--- src/rtl/ltc2324_sdo_deserializer.sv ---
// ltc2324_sdo_deserializer
// Receive side of the LTC2324 front end. It captures one MSB-first
// DATA_WIDTH-bit word per SDO lane for each conversion frame. Framing comes
// from the pulse generator: rx_start arms a frame, sck_gate (delayed by
// SAMPLE_DELAY clocks) qualifies the bit samples, and data_latch transfers
// the completed words to the parallel output bus.
// Optional build macro: OFFSET_BINARY_EN. When it is defined, the MSB of each
// lane word is inverted on transfer, which turns two's complement into
// offset binary.
module ltc2324_sdo_deserializer #(
  parameter int NUM_LANES    = 4,
  parameter int DATA_WIDTH   = 16,
  parameter int SAMPLE_DELAY = 2    // legal 1..7
) (
  input  logic                            clk,
  input  logic                            rst_n,
  input  logic                            rx_start,
  input  logic                            sck_gate,
  input  logic                            data_latch,
  input  logic [NUM_LANES-1:0]            sdo,
  output logic [NUM_LANES*DATA_WIDTH-1:0] data_out,
  output logic                            data_valid,
  output logic                            frame_err,
  output logic                            overrun_err,
  output logic                            busy
);

  localparam int CNT_W = $clog2(DATA_WIDTH + 1);
  localparam logic [CNT_W-1:0] CNT_LAST = CNT_W'(DATA_WIDTH - 1);

  typedef enum logic [1:0] {
    ST_IDLE  = 2'd0,
    ST_SHIFT = 2'd1,
    ST_DONE  = 2'd2
  } state_e;

  typedef logic [NUM_LANES-1:0][DATA_WIDTH-1:0] lanes_t;

  state_e                  state_q;
  logic                    rx_start_q;
  logic                    data_latch_q;
  logic [SAMPLE_DELAY-1:0] sck_pipe_q;
  lanes_t                  shreg_q;
  lanes_t                  shift_d;
  lanes_t                  latch_word_d;
  lanes_t                  data_out_q;
  logic [CNT_W-1:0]        bit_cnt_q;
  logic                    data_valid_q;
  logic                    frame_err_q;
  logic                    overrun_err_q;
  logic                    busy_q;

  logic rx_rise;
  logic latch_rise;
  logic sck_gate_d;
  logic sample_en;

  // Register the strobe inputs and delay sck_gate so that sampling lines up with the SDO round trip.
  always_ff @(posedge clk or negedge rst_n) begin
    if (!rst_n) begin
      rx_start_q   <= 1'b0;
      data_latch_q <= 1'b0;
      sck_pipe_q   <= '0;
    end else begin
      // NOTE: non-blocking assignments let every stage read last cycle's value, so the loop order does not matter.
      rx_start_q    <= rx_start;
      data_latch_q  <= data_latch;
      sck_pipe_q[0] <= sck_gate;
      for (int k = 1; k < SAMPLE_DELAY; k++) begin
        sck_pipe_q[k] <= sck_pipe_q[k-1];
      end
    end
  end

  assign rx_rise    = rx_start & ~rx_start_q;
  assign latch_rise = data_latch & ~data_latch_q;
  assign sck_gate_d = sck_pipe_q[SAMPLE_DELAY-1];
  assign sample_en  = (state_q == ST_SHIFT) && sck_gate_d;

  // Compute the next shifted value and the word to present on transfer for every lane.
  always_comb begin
    // NOTE: both outputs get a full default first, so every path assigns them and no latch is inferred.
    shift_d      = shreg_q;
    latch_word_d = shreg_q;
    for (int i = 0; i < NUM_LANES; i++) begin
      shift_d[i] = {shreg_q[i][DATA_WIDTH-2:0], sdo[i]};
`ifdef OFFSET_BINARY_EN
      latch_word_d[i][DATA_WIDTH-1] = ~shreg_q[i][DATA_WIDTH-1];
`endif
    end
  end

  // Frame FSM: arm, shift, and transfer, with registered strobes and error pulses.
  always_ff @(posedge clk or negedge rst_n) begin
    if (!rst_n) begin
      state_q       <= ST_IDLE;
      shreg_q       <= '0;
      bit_cnt_q     <= '0;
      data_out_q    <= '0;
      data_valid_q  <= 1'b0;
      frame_err_q   <= 1'b0;
      overrun_err_q <= 1'b0;
      busy_q        <= 1'b0;
    end else begin
      data_valid_q  <= 1'b0;
      frame_err_q   <= 1'b0;
      overrun_err_q <= 1'b0;
      case (state_q)
        ST_IDLE: begin
          if (rx_rise) begin
            state_q   <= ST_SHIFT;
            busy_q    <= 1'b1;
            bit_cnt_q <= '0;
            shreg_q   <= '0;
          end
        end
        ST_SHIFT: begin
          if (rx_rise) begin
            // A new frame pre-empts the partial one, so the partial data is dropped.
            overrun_err_q <= 1'b1;
            bit_cnt_q     <= '0;
            shreg_q       <= '0;
          end else if (latch_rise) begin
            frame_err_q <= 1'b1;
            state_q     <= ST_IDLE;
            busy_q      <= 1'b0;
          end else if (sample_en) begin
            shreg_q   <= shift_d;
            bit_cnt_q <= bit_cnt_q + CNT_W'(1);
            if (bit_cnt_q == CNT_LAST) begin
              state_q <= ST_DONE;
            end
          end
        end
        ST_DONE: begin
          if (latch_rise) begin
            // The transfer wins over a simultaneous re-arm, which then starts cleanly with no overrun.
            data_out_q   <= latch_word_d;
            data_valid_q <= 1'b1;
            if (rx_rise) begin
              state_q   <= ST_SHIFT;
              bit_cnt_q <= '0;
              shreg_q   <= '0;
            end else begin
              state_q <= ST_IDLE;
              busy_q  <= 1'b0;
            end
          end else if (rx_rise) begin
            overrun_err_q <= 1'b1;
            state_q       <= ST_SHIFT;
            bit_cnt_q     <= '0;
            shreg_q       <= '0;
          end
        end
        default: begin
          state_q <= ST_IDLE;
          busy_q  <= 1'b0;
        end
      endcase
    end
  end

  assign data_out    = data_out_q;
  assign data_valid  = data_valid_q;
  assign frame_err   = frame_err_q;
  assign overrun_err = overrun_err_q;
  assign busy        = busy_q;

endmodule

--- config.mk ---
export PLATFORM = ihp-sg13g2
export DESIGN_NAME = ltc2324_sdo_deserializer
export DESIGN_NICKNAME = d
export VERILOG_FILES = /design/src/rtl/ltc2324_sdo_deserializer.sv
export SDC_FILE = /design/constraint.sdc
export NUM_CORES = 1
export LEC_CHECK = 0
export BUFFER_PORTS_ARGS = -buffer_cell sg13g2_buf_2
export CAP_MARGIN = 40
export CORE_UTILIZATION = 50
export CTS_BUF_LIST = sg13g2_buf_8 sg13g2_buf_16
export CTS_CLUSTER_SIZE = 4
export DETAILED_ROUTE_END_ITERATION = 7
export HOLD_SLACK_MARGIN = 0.1
export PLACE_DENSITY = 0.83
export SETUP_SLACK_MARGIN = 0.1
export SLEW_MARGIN = 15
export SYNTH_ARGS = -nofsm -noshare
export SYNTH_HDL_FRONTEND = slang
export SYNTH_SLANG_ARGS = --single-unit
export TNS_END_PERCENT = 30
--- constraint.sdc ---
create_clock -name clk -period 1.95 [get_ports clk]
set_input_delay 0.39 -clock clk [delete_from_list [all_inputs] [get_ports clk]]
set_output_delay 0.39 -clock clk [all_outputs]
set_load 0.1 [all_outputs]
Yosys cells after proc, flatten, opt, wreduce, memory -nomap -nowiden --
Cells that the tools add are included.
Cells by class: $add $sub $neg 1, reductions and logical operators 8, bitwise gates (word level) 4, mux-type cells 31, equality and inequality tests 13
Operators with widths (number):
- $mux 64 | 4
- $pmux 64 s2 | 1
- $mux 5 | 4
- $mux 1 | 12
- $mux 2 | 6
- $ne 2x2->1 const B | 5
- $pmux 5 s2 | 1
- $ne 3x3->1 const B | 3
- $pmux 2 s3 | 1
- $add 5x1->5 const B | 1
- $eq 5x4->1 const B | 1
- $reduce_and 5->1 | 1
- $reduce_and 4->1 | 1
- $ne 3x2->1 const B | 1
- $pmux 1 s3 | 1
- $reduce_and 3->1 | 1
- $and 1x1->1 | 2
- $eq 2x1->1 const B | 1
- $eq 2x2->1 const B | 1
- $logic_not 2->1 | 1
- $ne 2x1->1 const B | 1
- $not 1->1 | 2
- $pmux 1 s2 | 1
- $reduce_and 2->1 | 1
- other kinds (3) | 3
Word-level totals: output and inout bits 68, input port bits 9, register bits after elaboration 143

Logic depth before layout (Yosys ltp) --
Gate-level depths: netlist of the first run.
depth in word-level cells 6, mapped depth 8, mapped depth without buffers 4

Least setup slack after synthesis of the first run --
No wires, ideal clock.
path kind in2reg, start input port data_latch, end register shreg_q, in the netlist latch_word_d[0], data required time 1.828 ns, path buffers 4, stages on the path 8, setup slack 0.797 ns, arrival 1.031 ns, cell sequence nand2b_1 > buf_4 > a21oi_2 > nor2_2 > buf_8 > buf_16 > buf_16 > mux2_1
On the way: longest elaborated chain between the ends 3
Ends and longest elaborated chain:
- start, declared | line 19 | input logic data_latch,
- $and 1x1->1 | line 76 | assign latch_rise = data_latch & ~data_latch_q;
- $ne 3x3->1 (no line)
- $reduce_and 4->1 (no line)
- end signal, assigned | line 128 | shreg_q <= shift_d;
- end, declared | line 43 | lanes_t shreg_q;
No other way between the ends. A chain may end at the register's enable or synchronous reset.

Worst setup path after layout of the first run --
start register data_latch_q, end register data_out_q, in the netlist data_out[27]
On the way: longest elaborated chain between the ends 3
Ends and longest elaborated chain:
- start, declared | line 41 | logic data_latch_q;
- start signal, assigned | line 67 | data_latch_q <= data_latch;
- $not 1->1 | line 76
- $and 1x1->1 | line 76
- $reduce_and 2->1 (no line)
- end signal, assigned | line 138 | data_out_q <= latch_word_d;
- end, declared | line 46 | lanes_t data_out_q;
No other way between the ends.

==> metrics, run 1 <==
layout cell share with drive strength beyond 1=24.2%; input/output buffers=76; Finish-stage setup viols=0; Switching Fraction=16.1%; max-fanout violation count=1; Initial Utilization=51.8%; core area=21,200 um^2; Overall Power=7.94 mW; Layout area overhead=19.8%; hold crit path type=primary input to flip-flop; first-pass GRT wire length=26.6 mm; unrepaired setup endpoints after global routing=false; final hold slack=0.131 ns; worst vdd ir=10.0 mV; CTS Buf Count=49; Clock Path Buffers=3; Critical Path AT=1.57 ns; number of global-route vias before repair=3,853; Netlist cell types=25; CTS root buf=buf_8; status=finished with violations; post-CTS setup buffers=0; syn avg cell area=26.5 um^2; Routed WL=16.6 mm; hold_buf cts=0; worst slew pin tran=0.276 ns; sw power=1.28 mW; critical path data required time=2.19 ns; Die Area=33,500 um^2; crit share post-route=68.1%; CP most frequent cell=nand2b_1; global route total overflow=0; Worst slew margin=89.0%; Final ANT Viol Nets=0; number of nets in the layout=582; tap cells=0; Logic pwr share=3.9%; largest net degree at the start of global routing=17; DR WL/cell=28.4 um; area of the mapped netlist=11,000 um^2; Cells after Synth=413; post-layout util=62.0%; number of diodes=0; kind of critical path=flip-flop to flip-flop; First-pass DRT Iterations=4; quantity of gates resized following cts=0; Initial DRC Count=151; register area share after synthesis=63.9%; Die Span X=183 um; Final Hold Viols=0; Total GRT Usage=6.87%; drt via density=5.91; crit path cell chain=nand2b_1 -> nand2b_1 -> buf_2 -> buf_1 -> mux2_1; Clock Latency Late Sink=0.36 ns; Core Rows=38; critical path endpoint category=flip-flop; Final Skew=0.00664 ns; crit path max-delay cell type=nand2b_1; Placer Congestion=0.477; Synth Warn #=1; Reg clk slew, reported paths=0.03 ns; CTS tree=done; Clock Sinks=143; flip-flop and latch count after synthesis=143; CP Launch Type=flip-flop; antenna violations before repair=0; PwrDens=605 nW/um^2; sequential fraction of design power=51.9%; # Max-Cap Violations=0; setup total negative slack=0 ns; H-tree depth=5; Max stage delay on crit path=0.32 ns; pins over their slew limit=0; post-route cell area=13,100 um^2; Pleak=618 nW; # DRC=0; min Tclk post-route=1.33 ns; I/O pin count=77; hpwl dp=11.7 mm; failing checks=max-fanout violations; Placed Area=11,500 um^2; Pint=6.67 mW; FILL cells=961; Syn Nets=422; f_max=753 MHz; Vias=3,462; CP max FO=8; clock share of power=44.2%; Die Y=183 um
[layout by cell type (no fill, tap or decap), types with 2 or more instances in the layout]
master    synthesis  routed
a21oi_1           5       5
a22oi_1           3       3
and2_1           66      66
buf_1             0      47
buf_16            3      16
buf_2             3      85
buf_8            14      34
dfrbpq_1        143     143
inv_1             7      22
mux2_1          128     128
nand2_1           6       6
nand2b_1          4       4
nand3_1           4       4
nand4_1           2       2
nor2_1            4       4
nor2b_2           3       3
o21ai_1           4       4
[Yosys cell counts, drive strengths merged]
library cell  count  area, um^2
a21oi             6        59.9
and4              1        14.5
nand2b            4        36.3
o21ai             4        36.3
nor2              5        39.9
nor2b             3        38.1
nand3             4        36.3
or2               1        9.07
and2             67         610
nor3              1        9.07
dfrbpq          143        7010
mux2            128        2320
nand2             6        43.5
buf              26         581
a221oi            1        14.5
a21o              1        12.7
inv               7        38.1
a22oi             3        32.5
nand4             2        21.8
[sequential cells by signal (all words and copies together), names as in the netlist]
signal,flops
bit_cnt_q,5
busy,1
data_latch_q,1
data_out,64
data_valid,1
frame_err,1
latch_word_d,64
overrun_err,1
rx_start_q,1
sck_pipe_q,2
state_q,2
[area by class of cell]
| cell class | instances | area [um^2] | area share, % |
|---|---|---|---|
| clock inverter | 15 | 81.6 | 0.622 |
| timing repair buffer | 135 | 1170 | 8.88 |
| clock buffer | 49 | 1500 | 11.5 |
| inverter | 7 | 38.1 | 0.290 |
| multi-input combinational | 237 | 3340 | 25.4 |
| sequential | 143 | 7010 | 53.3 |
[through the flow]
step	std cells	setup WS [ns]
finish	586	0.622
global route	586	0.539
CTS	585	0.622
detailed placement	521	0.347
global placement	521	0.417
floorplan	413	0.797
[worst max-delay path: cells and delay by family (launching register included)]
family        cells  cell delay [ns]
simple gates      2             0.53
buf+inv           2             0.36
mux               1             0.17
flops             1             0.16
[per-layer routing]
layer,global-route usage [%],up-vias,wire (um)
Metal2,17.8,1578,9510
Metal3,10.5,22,7050
Metal5,0,-,0
Metal1,-,1862,-
Metal4,0,0,69
[path summary, 6_finish.rpt]
| kind | startpoint | endpoint | slack, ns | depth (start not counted) |
|---|---|---|---|---|
| hold reg to reg | sck_pipe_q[0] | sck_pipe_q[1] | 0.19 | 0 |
| setup reg to reg | data_latch_q | data_out[27] | 0.62 | 5 |
| hold / removal | data_latch | data_latch_q | 0.13 | 1 |
| max in group asynchronous | rst_n | data_out[62] | 1.05 | 4 |
| setup / recovery | data_latch_q | data_out[27] | 0.62 | 5 |
| min in group asynchronous | rst_n | sck_pipe_q[0] | 0.20 | 1 |
[kinds of logic after synthesis]
| group | share of synthesized area, % |
|---|---|
| flops | 63.9 |
| mux | 21.2 |
| simple gates | 7.83 |
| compound gates | 1.42 |
| buf+inv | 5.64 |
[power groups by stage]
stage / Clock [mW] / Sequential, mW / Combinational, mW
final: 3.51 / 4.12 / 0.308
after global routing: 3.68 / 4.13 / 0.336
after CTS: 3.53 / 4.12 / 0.308
after detailed placement: 0 / 4.16 / 0.305
after global placement: 0 / 4.15 / 0.294
after floorplan: 0 / 4.16 / 0.250
Power figures use the tool's default switching activity.
==> run 2, diff against run 1 <==
==> constraint.sdc (replaced) <==
create_clock -name clk -period 1.3 [get_ports clk]
set_input_delay 0.26 -clock clk [delete_from_list [all_inputs] [get_ports clk]]
set_output_delay 0.26 -clock clk [all_outputs]
set_load 0.1 [all_outputs]
==> run 2 against run 1 <==
Compared with the run above: the run still ends with max-fanout violations unresolved; clock skew barely moved; utilization up 1.1 points; final area rose by 1.8%; total power grew 50%; die area unchanged; non-clock buffer count grew 10; register-to-register slack worse by 0.49 ns; cell count up 1.7%; maximum frequency grew 14%; first-iteration DRC count shrank 25%; largest cell class unchanged; largest power group unchanged.
==> metrics, run 2 (synthesis results as in run 1) <==
hold crit path type=primary input to flip-flop; Die Span X=183 um (unchanged); Overall Power=11.9 mW (+50%); worst hold endpoint=overrun_err; Reg-to-Reg Start=state_q[0]; PwrDens=890 nW/um^2 (+47%); CTS tree=done; failing checks=max-fanout violations; post-CTS setup buffers=0 (unchanged); Critical Path AT=1.41 ns (-0.16 ns); Reg clk slew, reported paths=0.02 ns (about the same); Finish-stage setup viols=0 (unchanged); Clock Sinks=143 (unchanged); pins over their slew limit=0 (unchanged); layout cell share with drive strength beyond 1=27.2% (+2.9 points); critical path data required time=1.54 ns (-0.65 ns); input/output buffers=76 (unchanged); Die Area=33,500 um^2 (unchanged); Layout area overhead=22.0%; Core Rows=38 (unchanged); Routed WL=16.5 mm (-0.83%); Worst slew margin=90.9% (+1.9 points); setup total negative slack=0 ns (unchanged); worst vdd ir=6.98 mV (-30%); Final Hold Viols=0 (unchanged); Pleak=607 nW (-1.7%); Placer Congestion=0.481 (+0.84%); number of nets in the layout=592 (+1.7%); # Max-Cap Violations=0 (unchanged); largest net degree at the start of global routing=17 (unchanged); # DRC=0 (unchanged); first-pass GRT wire length=26.7 mm (+0.30%); f_max=856 MHz (+14%); First-pass DRT Iterations=4 (unchanged); core area=21,200 um^2 (unchanged); max-fanout violation count=1 (unchanged); min Tclk post-route=1.17 ns (-0.160 ns); Initial DRC Count=113 (-25%); CTS root buf=buf_8; critical path endpoint category=flip-flop; commonest non-fill, non-tap cell in the layout=dfrbpq_1; Final ANT Viol Nets=0 (unchanged); worst slew pin tran=0.228 ns (-0.0482 ns); Total GRT Usage=6.98% (+0.11 points); global route total overflow=0 (unchanged); CTS Buf Count=49 (unchanged); status=finished with violations; Vias=3,520 (+1.7%); H-tree depth=5 (unchanged); commonest non-fill, non-tap cells in the layout=143 x dfrbpq_1, 128 x mux2_1, 94 x buf_2; Die Y=183 um (unchanged); crit share post-route=89.9% (+22 points); hold depth=3 (+2); reg-to-reg endpoint=latch_word_d[13]; CP max FO=7 (-1); Clock Latency Late Sink=0.37 ns (about the same); Clock Path Buffers=3 (unchanged); number of global-route vias before repair=3,867 (+0.36%); R2R Setup Slk=0.13 ns (-0.49 ns); CP Launch Type=flip-flop; number of diodes=0 (unchanged); hold path startpoint=rx_start; Initial Utilization=51.8% (unchanged); Reg2Reg Depth=6 (+1); tap cells=0 (unchanged); DR WL/cell=27.7 um (-2.5%); Final Skew=0.00695 ns (+0.000304 ns); antenna violations before repair=0 (unchanged); unrepaired setup endpoints after global routing=true; FILL cells=953 (-0.83%); kind of critical path=flip-flop to flip-flop; drt via density=5.91 (about the same); hpwl dp=12.2 mm (+4.2%); I/O pin count=77 (unchanged)
## run 2: worst max path at each step
stage / from / endpoint / slack, ns / depth (start not counted)
CTS: state_q[0] / latch_word_d[38] / 0.13 / 6
detailed placement: rx_start / latch_word_d[32] / 0.06 / 7
floorplan: data_latch / latch_word_d[0] / 0.28 / 8
global route: state_q[0] / latch_word_d[13] / 0.08 / 6
finish: state_q[0] / latch_word_d[13] / 0.13 / 6
global placement: rx_start / latch_word_d[32] / 0.12 / 7
## run 2: repair_timing
action,in CTS,in global routing
hold buffers,3,0
endpoints found under the hold margin,3,0
endpoints found under the setup margin,0,12
resized for setup,0,1
## run 2: metrics by stage
step | worst slack, ns | utilization [%] | hold WS (ns) | area, um^2 | std cells
2_1_floorplan | 0.277 | - | 0.184 | 11000 | 413
3_3_place_gp | 0.119 | 55.5 | 0.184 | 11700 | 529
3_5_place_dp | 0.0572 | 55.5 | 0.186 | 11700 | 529
4_1_cts | 0.132 | 63.2 | 0.128 | 13400 | 596
5_1_grt | 0.0841 | 63.2 | 0.128 | 13400 | 596
6_report | 0.132 | 63.2 | 0.142 | 13400 | 596
## run 2: layout make-up
| class | count | area [um^2] | share of cell area [%] |
|---|---|---|---|
| Clock buffer | 49 | 1500 | 11.2 |
| Clock inverter | 15 | 81.6 | 0.611 |
| Inverter | 7 | 38.1 | 0.285 |
| Multi-Input combinational cell | 237 | 3340 | 24.9 |
| Sequential cell | 143 | 7010 | 52.4 |
| Timing Repair Buffer | 145 | 1410 | 10.5 |
## run 2: power by group
| group | internal [mW] | switching, mW |
|---|---|---|
| Clock | 3.68 | 1.53 |
| Sequential | 6.12 | 0.0707 |
| Combinational | 0.249 | 0.263 |
## run 2: critical path, cell delays in order, from the launching register on
cell      delay (ns)
dfrbpq_1        0.25
and2_2          0.15
a21oi_2         0.07
nor2_2          0.11
buf_8           0.11
buf_1           0.15
mux2_1          0.20
## run 2: metal layers
| layer | global-route usage (%) | wire (um) | vias up |
|---|---|---|---|
| Metal2 | 18.3 | 9360 | 1579 |
| Metal5 | 0 | 3 | - |
| Metal3 | 10.3 | 6770 | 46 |
| Metal4 | 0.254 | 363 | 2 |
| Metal1 | - | - | 1893 |
==> run 3, diff against run 2 <==
==> constraint.sdc (replaced) <==
create_clock -name clk -period 1.19 [get_ports clk]
set_input_delay 0.238 -clock clk [delete_from_list [all_inputs] [get_ports clk]]
set_output_delay 0.238 -clock clk [all_outputs]
set_load 0.1 [all_outputs]
==> run 3 against run 2 <==
Compared with the run above: largest cell class unchanged; sequential power is 9.2% higher; critical path depth unchanged; the run still ends with max-fanout violations unresolved; sequential share of layout area shrank 1.4 points; clock power increased by 10%; combinational power increased by 29%; maximum frequency grew 9.9%; clock skew hardly changed; wire length is 4.6% higher; largest power group unchanged; setup slack worse by 0.0046 ns; register-to-register slack is essentially flat; via count up 1.5%.
==> metrics, run 3 (synthesis results as in run 1) <==
kind of critical path=flip-flop to flip-flop; Die Span X=183 um (unchanged); Vias=3,574 (+1.5%); # Max-Cap Violations=0 (unchanged); DR WL/cell=28.3 um (+2.3%); hpwl dp=12.3 mm (+0.64%); Final Skew=0.00711 ns (+0.000160 ns); CP max FO=8 (+1); Final WS setup=0.127 ns (-0.00465 ns); f_max=941 MHz (+9.9%); max-fanout violation count=1 (unchanged); setup slack at placement=-0.00802 ns (-0.0652 ns); Finish-stage setup viols=0 (unchanged); First-pass DRT Iterations=4 (unchanged); worst vdd ir=15.1 mV (+120%); CTS tree=done; PwrDens=957 nW/um^2 (+7.5%); input/output buffers=76 (unchanged); critical path data required time=1.43 ns (-0.11 ns); Routed WL=17.3 mm (+4.6%); Cells after DPL=536 (+1.3%); status=finished with violations; tap cells=0 (unchanged); failing checks=max-fanout violations; H-tree depth=5 (unchanged); commonest non-fill, non-tap cell in the layout=dfrbpq_1; Routed Metal3 length=7.26 mm (+7.2%); Reg clk slew, reported paths=0.03 ns (about the same); post-layout util=64.9% (+1.8 points); Final ANT Viol Nets=0 (unchanged); Max stage delay on crit path=0.22 ns (-0.03 ns); critical path endpoint category=flip-flop; hold crit path type=primary input to asynchronous set/reset pin; commonest non-fill, non-tap cells in the layout=141 x dfrbpq_1, 128 x mux2_1, 97 x buf_2; Initial Utilization=51.8% (unchanged); Clock Sinks=143 (unchanged); pins over their slew limit=0 (unchanged); Die Y=183 um (unchanged); antenna violations before repair=0 (unchanged); Placer Congestion=0.478 (-0.64%); crit share post-route=89.3% (-0.54 points); global route total overflow=0 (unchanged); core area=21,200 um^2 (unchanged); crit path cell chain=and2_2 -> a21oi_2 -> nor2_2 -> buf_8 -> buf_8 -> mux2_1; WL Metal4=220 um (-39%); CTS Buf Count=49 (unchanged); drt via density=5.87 (-0.63%); Initial DRC Count=132 (+17%); Final Hold Viols=0 (unchanged); Clock Latency Late Sink=0.36 ns (about the same); Placed Area=12,000 um^2 (+2.2%); largest net degree at the start of global routing=17 (unchanged); Overall Power=13.2 mW (+10%); Finished Layout Cells=609 (+2.2%); Worst slew margin=91.0% (about the same); I/O pin count=77 (unchanged); Pleak=594 nW (-2.1%); unrepaired setup endpoints after global routing=true; number of global-route vias before repair=4,013 (+3.8%); CP most frequent cell=buf_8; worst slew pin tran=0.226 ns (-0.00183 ns); number of diodes=0 (unchanged); number of nets in the layout=605 (+2.2%); FILL cells=926 (-2.8%); Core Rows=38 (unchanged); Layout area overhead=25.4%; first-pass GRT wire length=27.6 mm (+3.5%); final hold slack=0.128 ns (-0.0145 ns); min Tclk post-route=1.06 ns (-0.105 ns); Metal2 WL=9.77 mm (+4.3%); # DRC=0 (unchanged); Critical Path AT=1.30 ns (-0.11 ns); Clock Path Buffers=3 (unchanged); Total GRT Usage=7.13% (+0.14 points); post-route cell area=13,700 um^2 (+2.8%); layout cell share with drive strength beyond 1=30.2% (+3.0 points); Die Area=33,500 um^2 (unchanged); CP Launch Type=flip-flop; CTS root buf=buf_8; setup total negative slack=0 ns (unchanged); crit path max-delay cell type=dfrbpq_2
run 3: final timing paths:
kind / start / to / slack [ns] / cells past startpoint
hold / removal: rst_n / sck_pipe_q[0] / 0.13 / 1
hold reg to reg: sck_pipe_q[0] / sck_pipe_q[1] / 0.19 / 0
setup / recovery: state_q[0] / latch_word_d[13] / 0.13 / 6
max in group asynchronous: rst_n / data_out[43] / 0.62 / 3
setup reg to reg: state_q[0] / latch_word_d[13] / 0.13 / 6
min in group clk: sdo[1] / latch_word_d[16] / 0.14 / 3
run 3: worst max-delay path, delay by kind of cell, from the launching register on:
kind / cells / cell delay, ns
AO/OA/AOI/OAI: 1 / 0.08
buffers and inverters: 2 / 0.22
flip-flops: 1 / 0.22
multiplexers: 1 / 0.16
AND/OR/NAND/NOR: 2 / 0.26
run 3: power breakdown:
part	total, mW	switching, mW	internal (mW)
sequential	6.76	0.0781	6.69
clock	5.73	1.71	4.02
combinational	0.659	0.303	0.356
total	13.2	2.10	11.1
run 3: final cells by class:
class	count	area (um^2)	share of cell area (%)
sequential	143	7010	51.0
multi-input combinational	237	3350	24.3
timing repair buffer	158	1770	12.9
clock buffer	49	1500	10.9
clock inverter	15	81.6	0.594
inverter	7	38.1	0.277
run 3: routing by layer:
layer	vias to the layer above	part of all wire (%)	global-route usage, %
Metal1	1912	-	-
Metal2	1621	57	18.2
Metal3	39	42	11.0
Metal4	2	1.3	0.0670
Metal5	-	0.023	0
run 3: timing repair:
action,CTS,global route
endpoints found under the hold margin,3,0
gates resized for setup,3,5
pin swaps,1,2
setup buffers,1,5
setup endpoints to repair,56,65
hold buffers,3,0
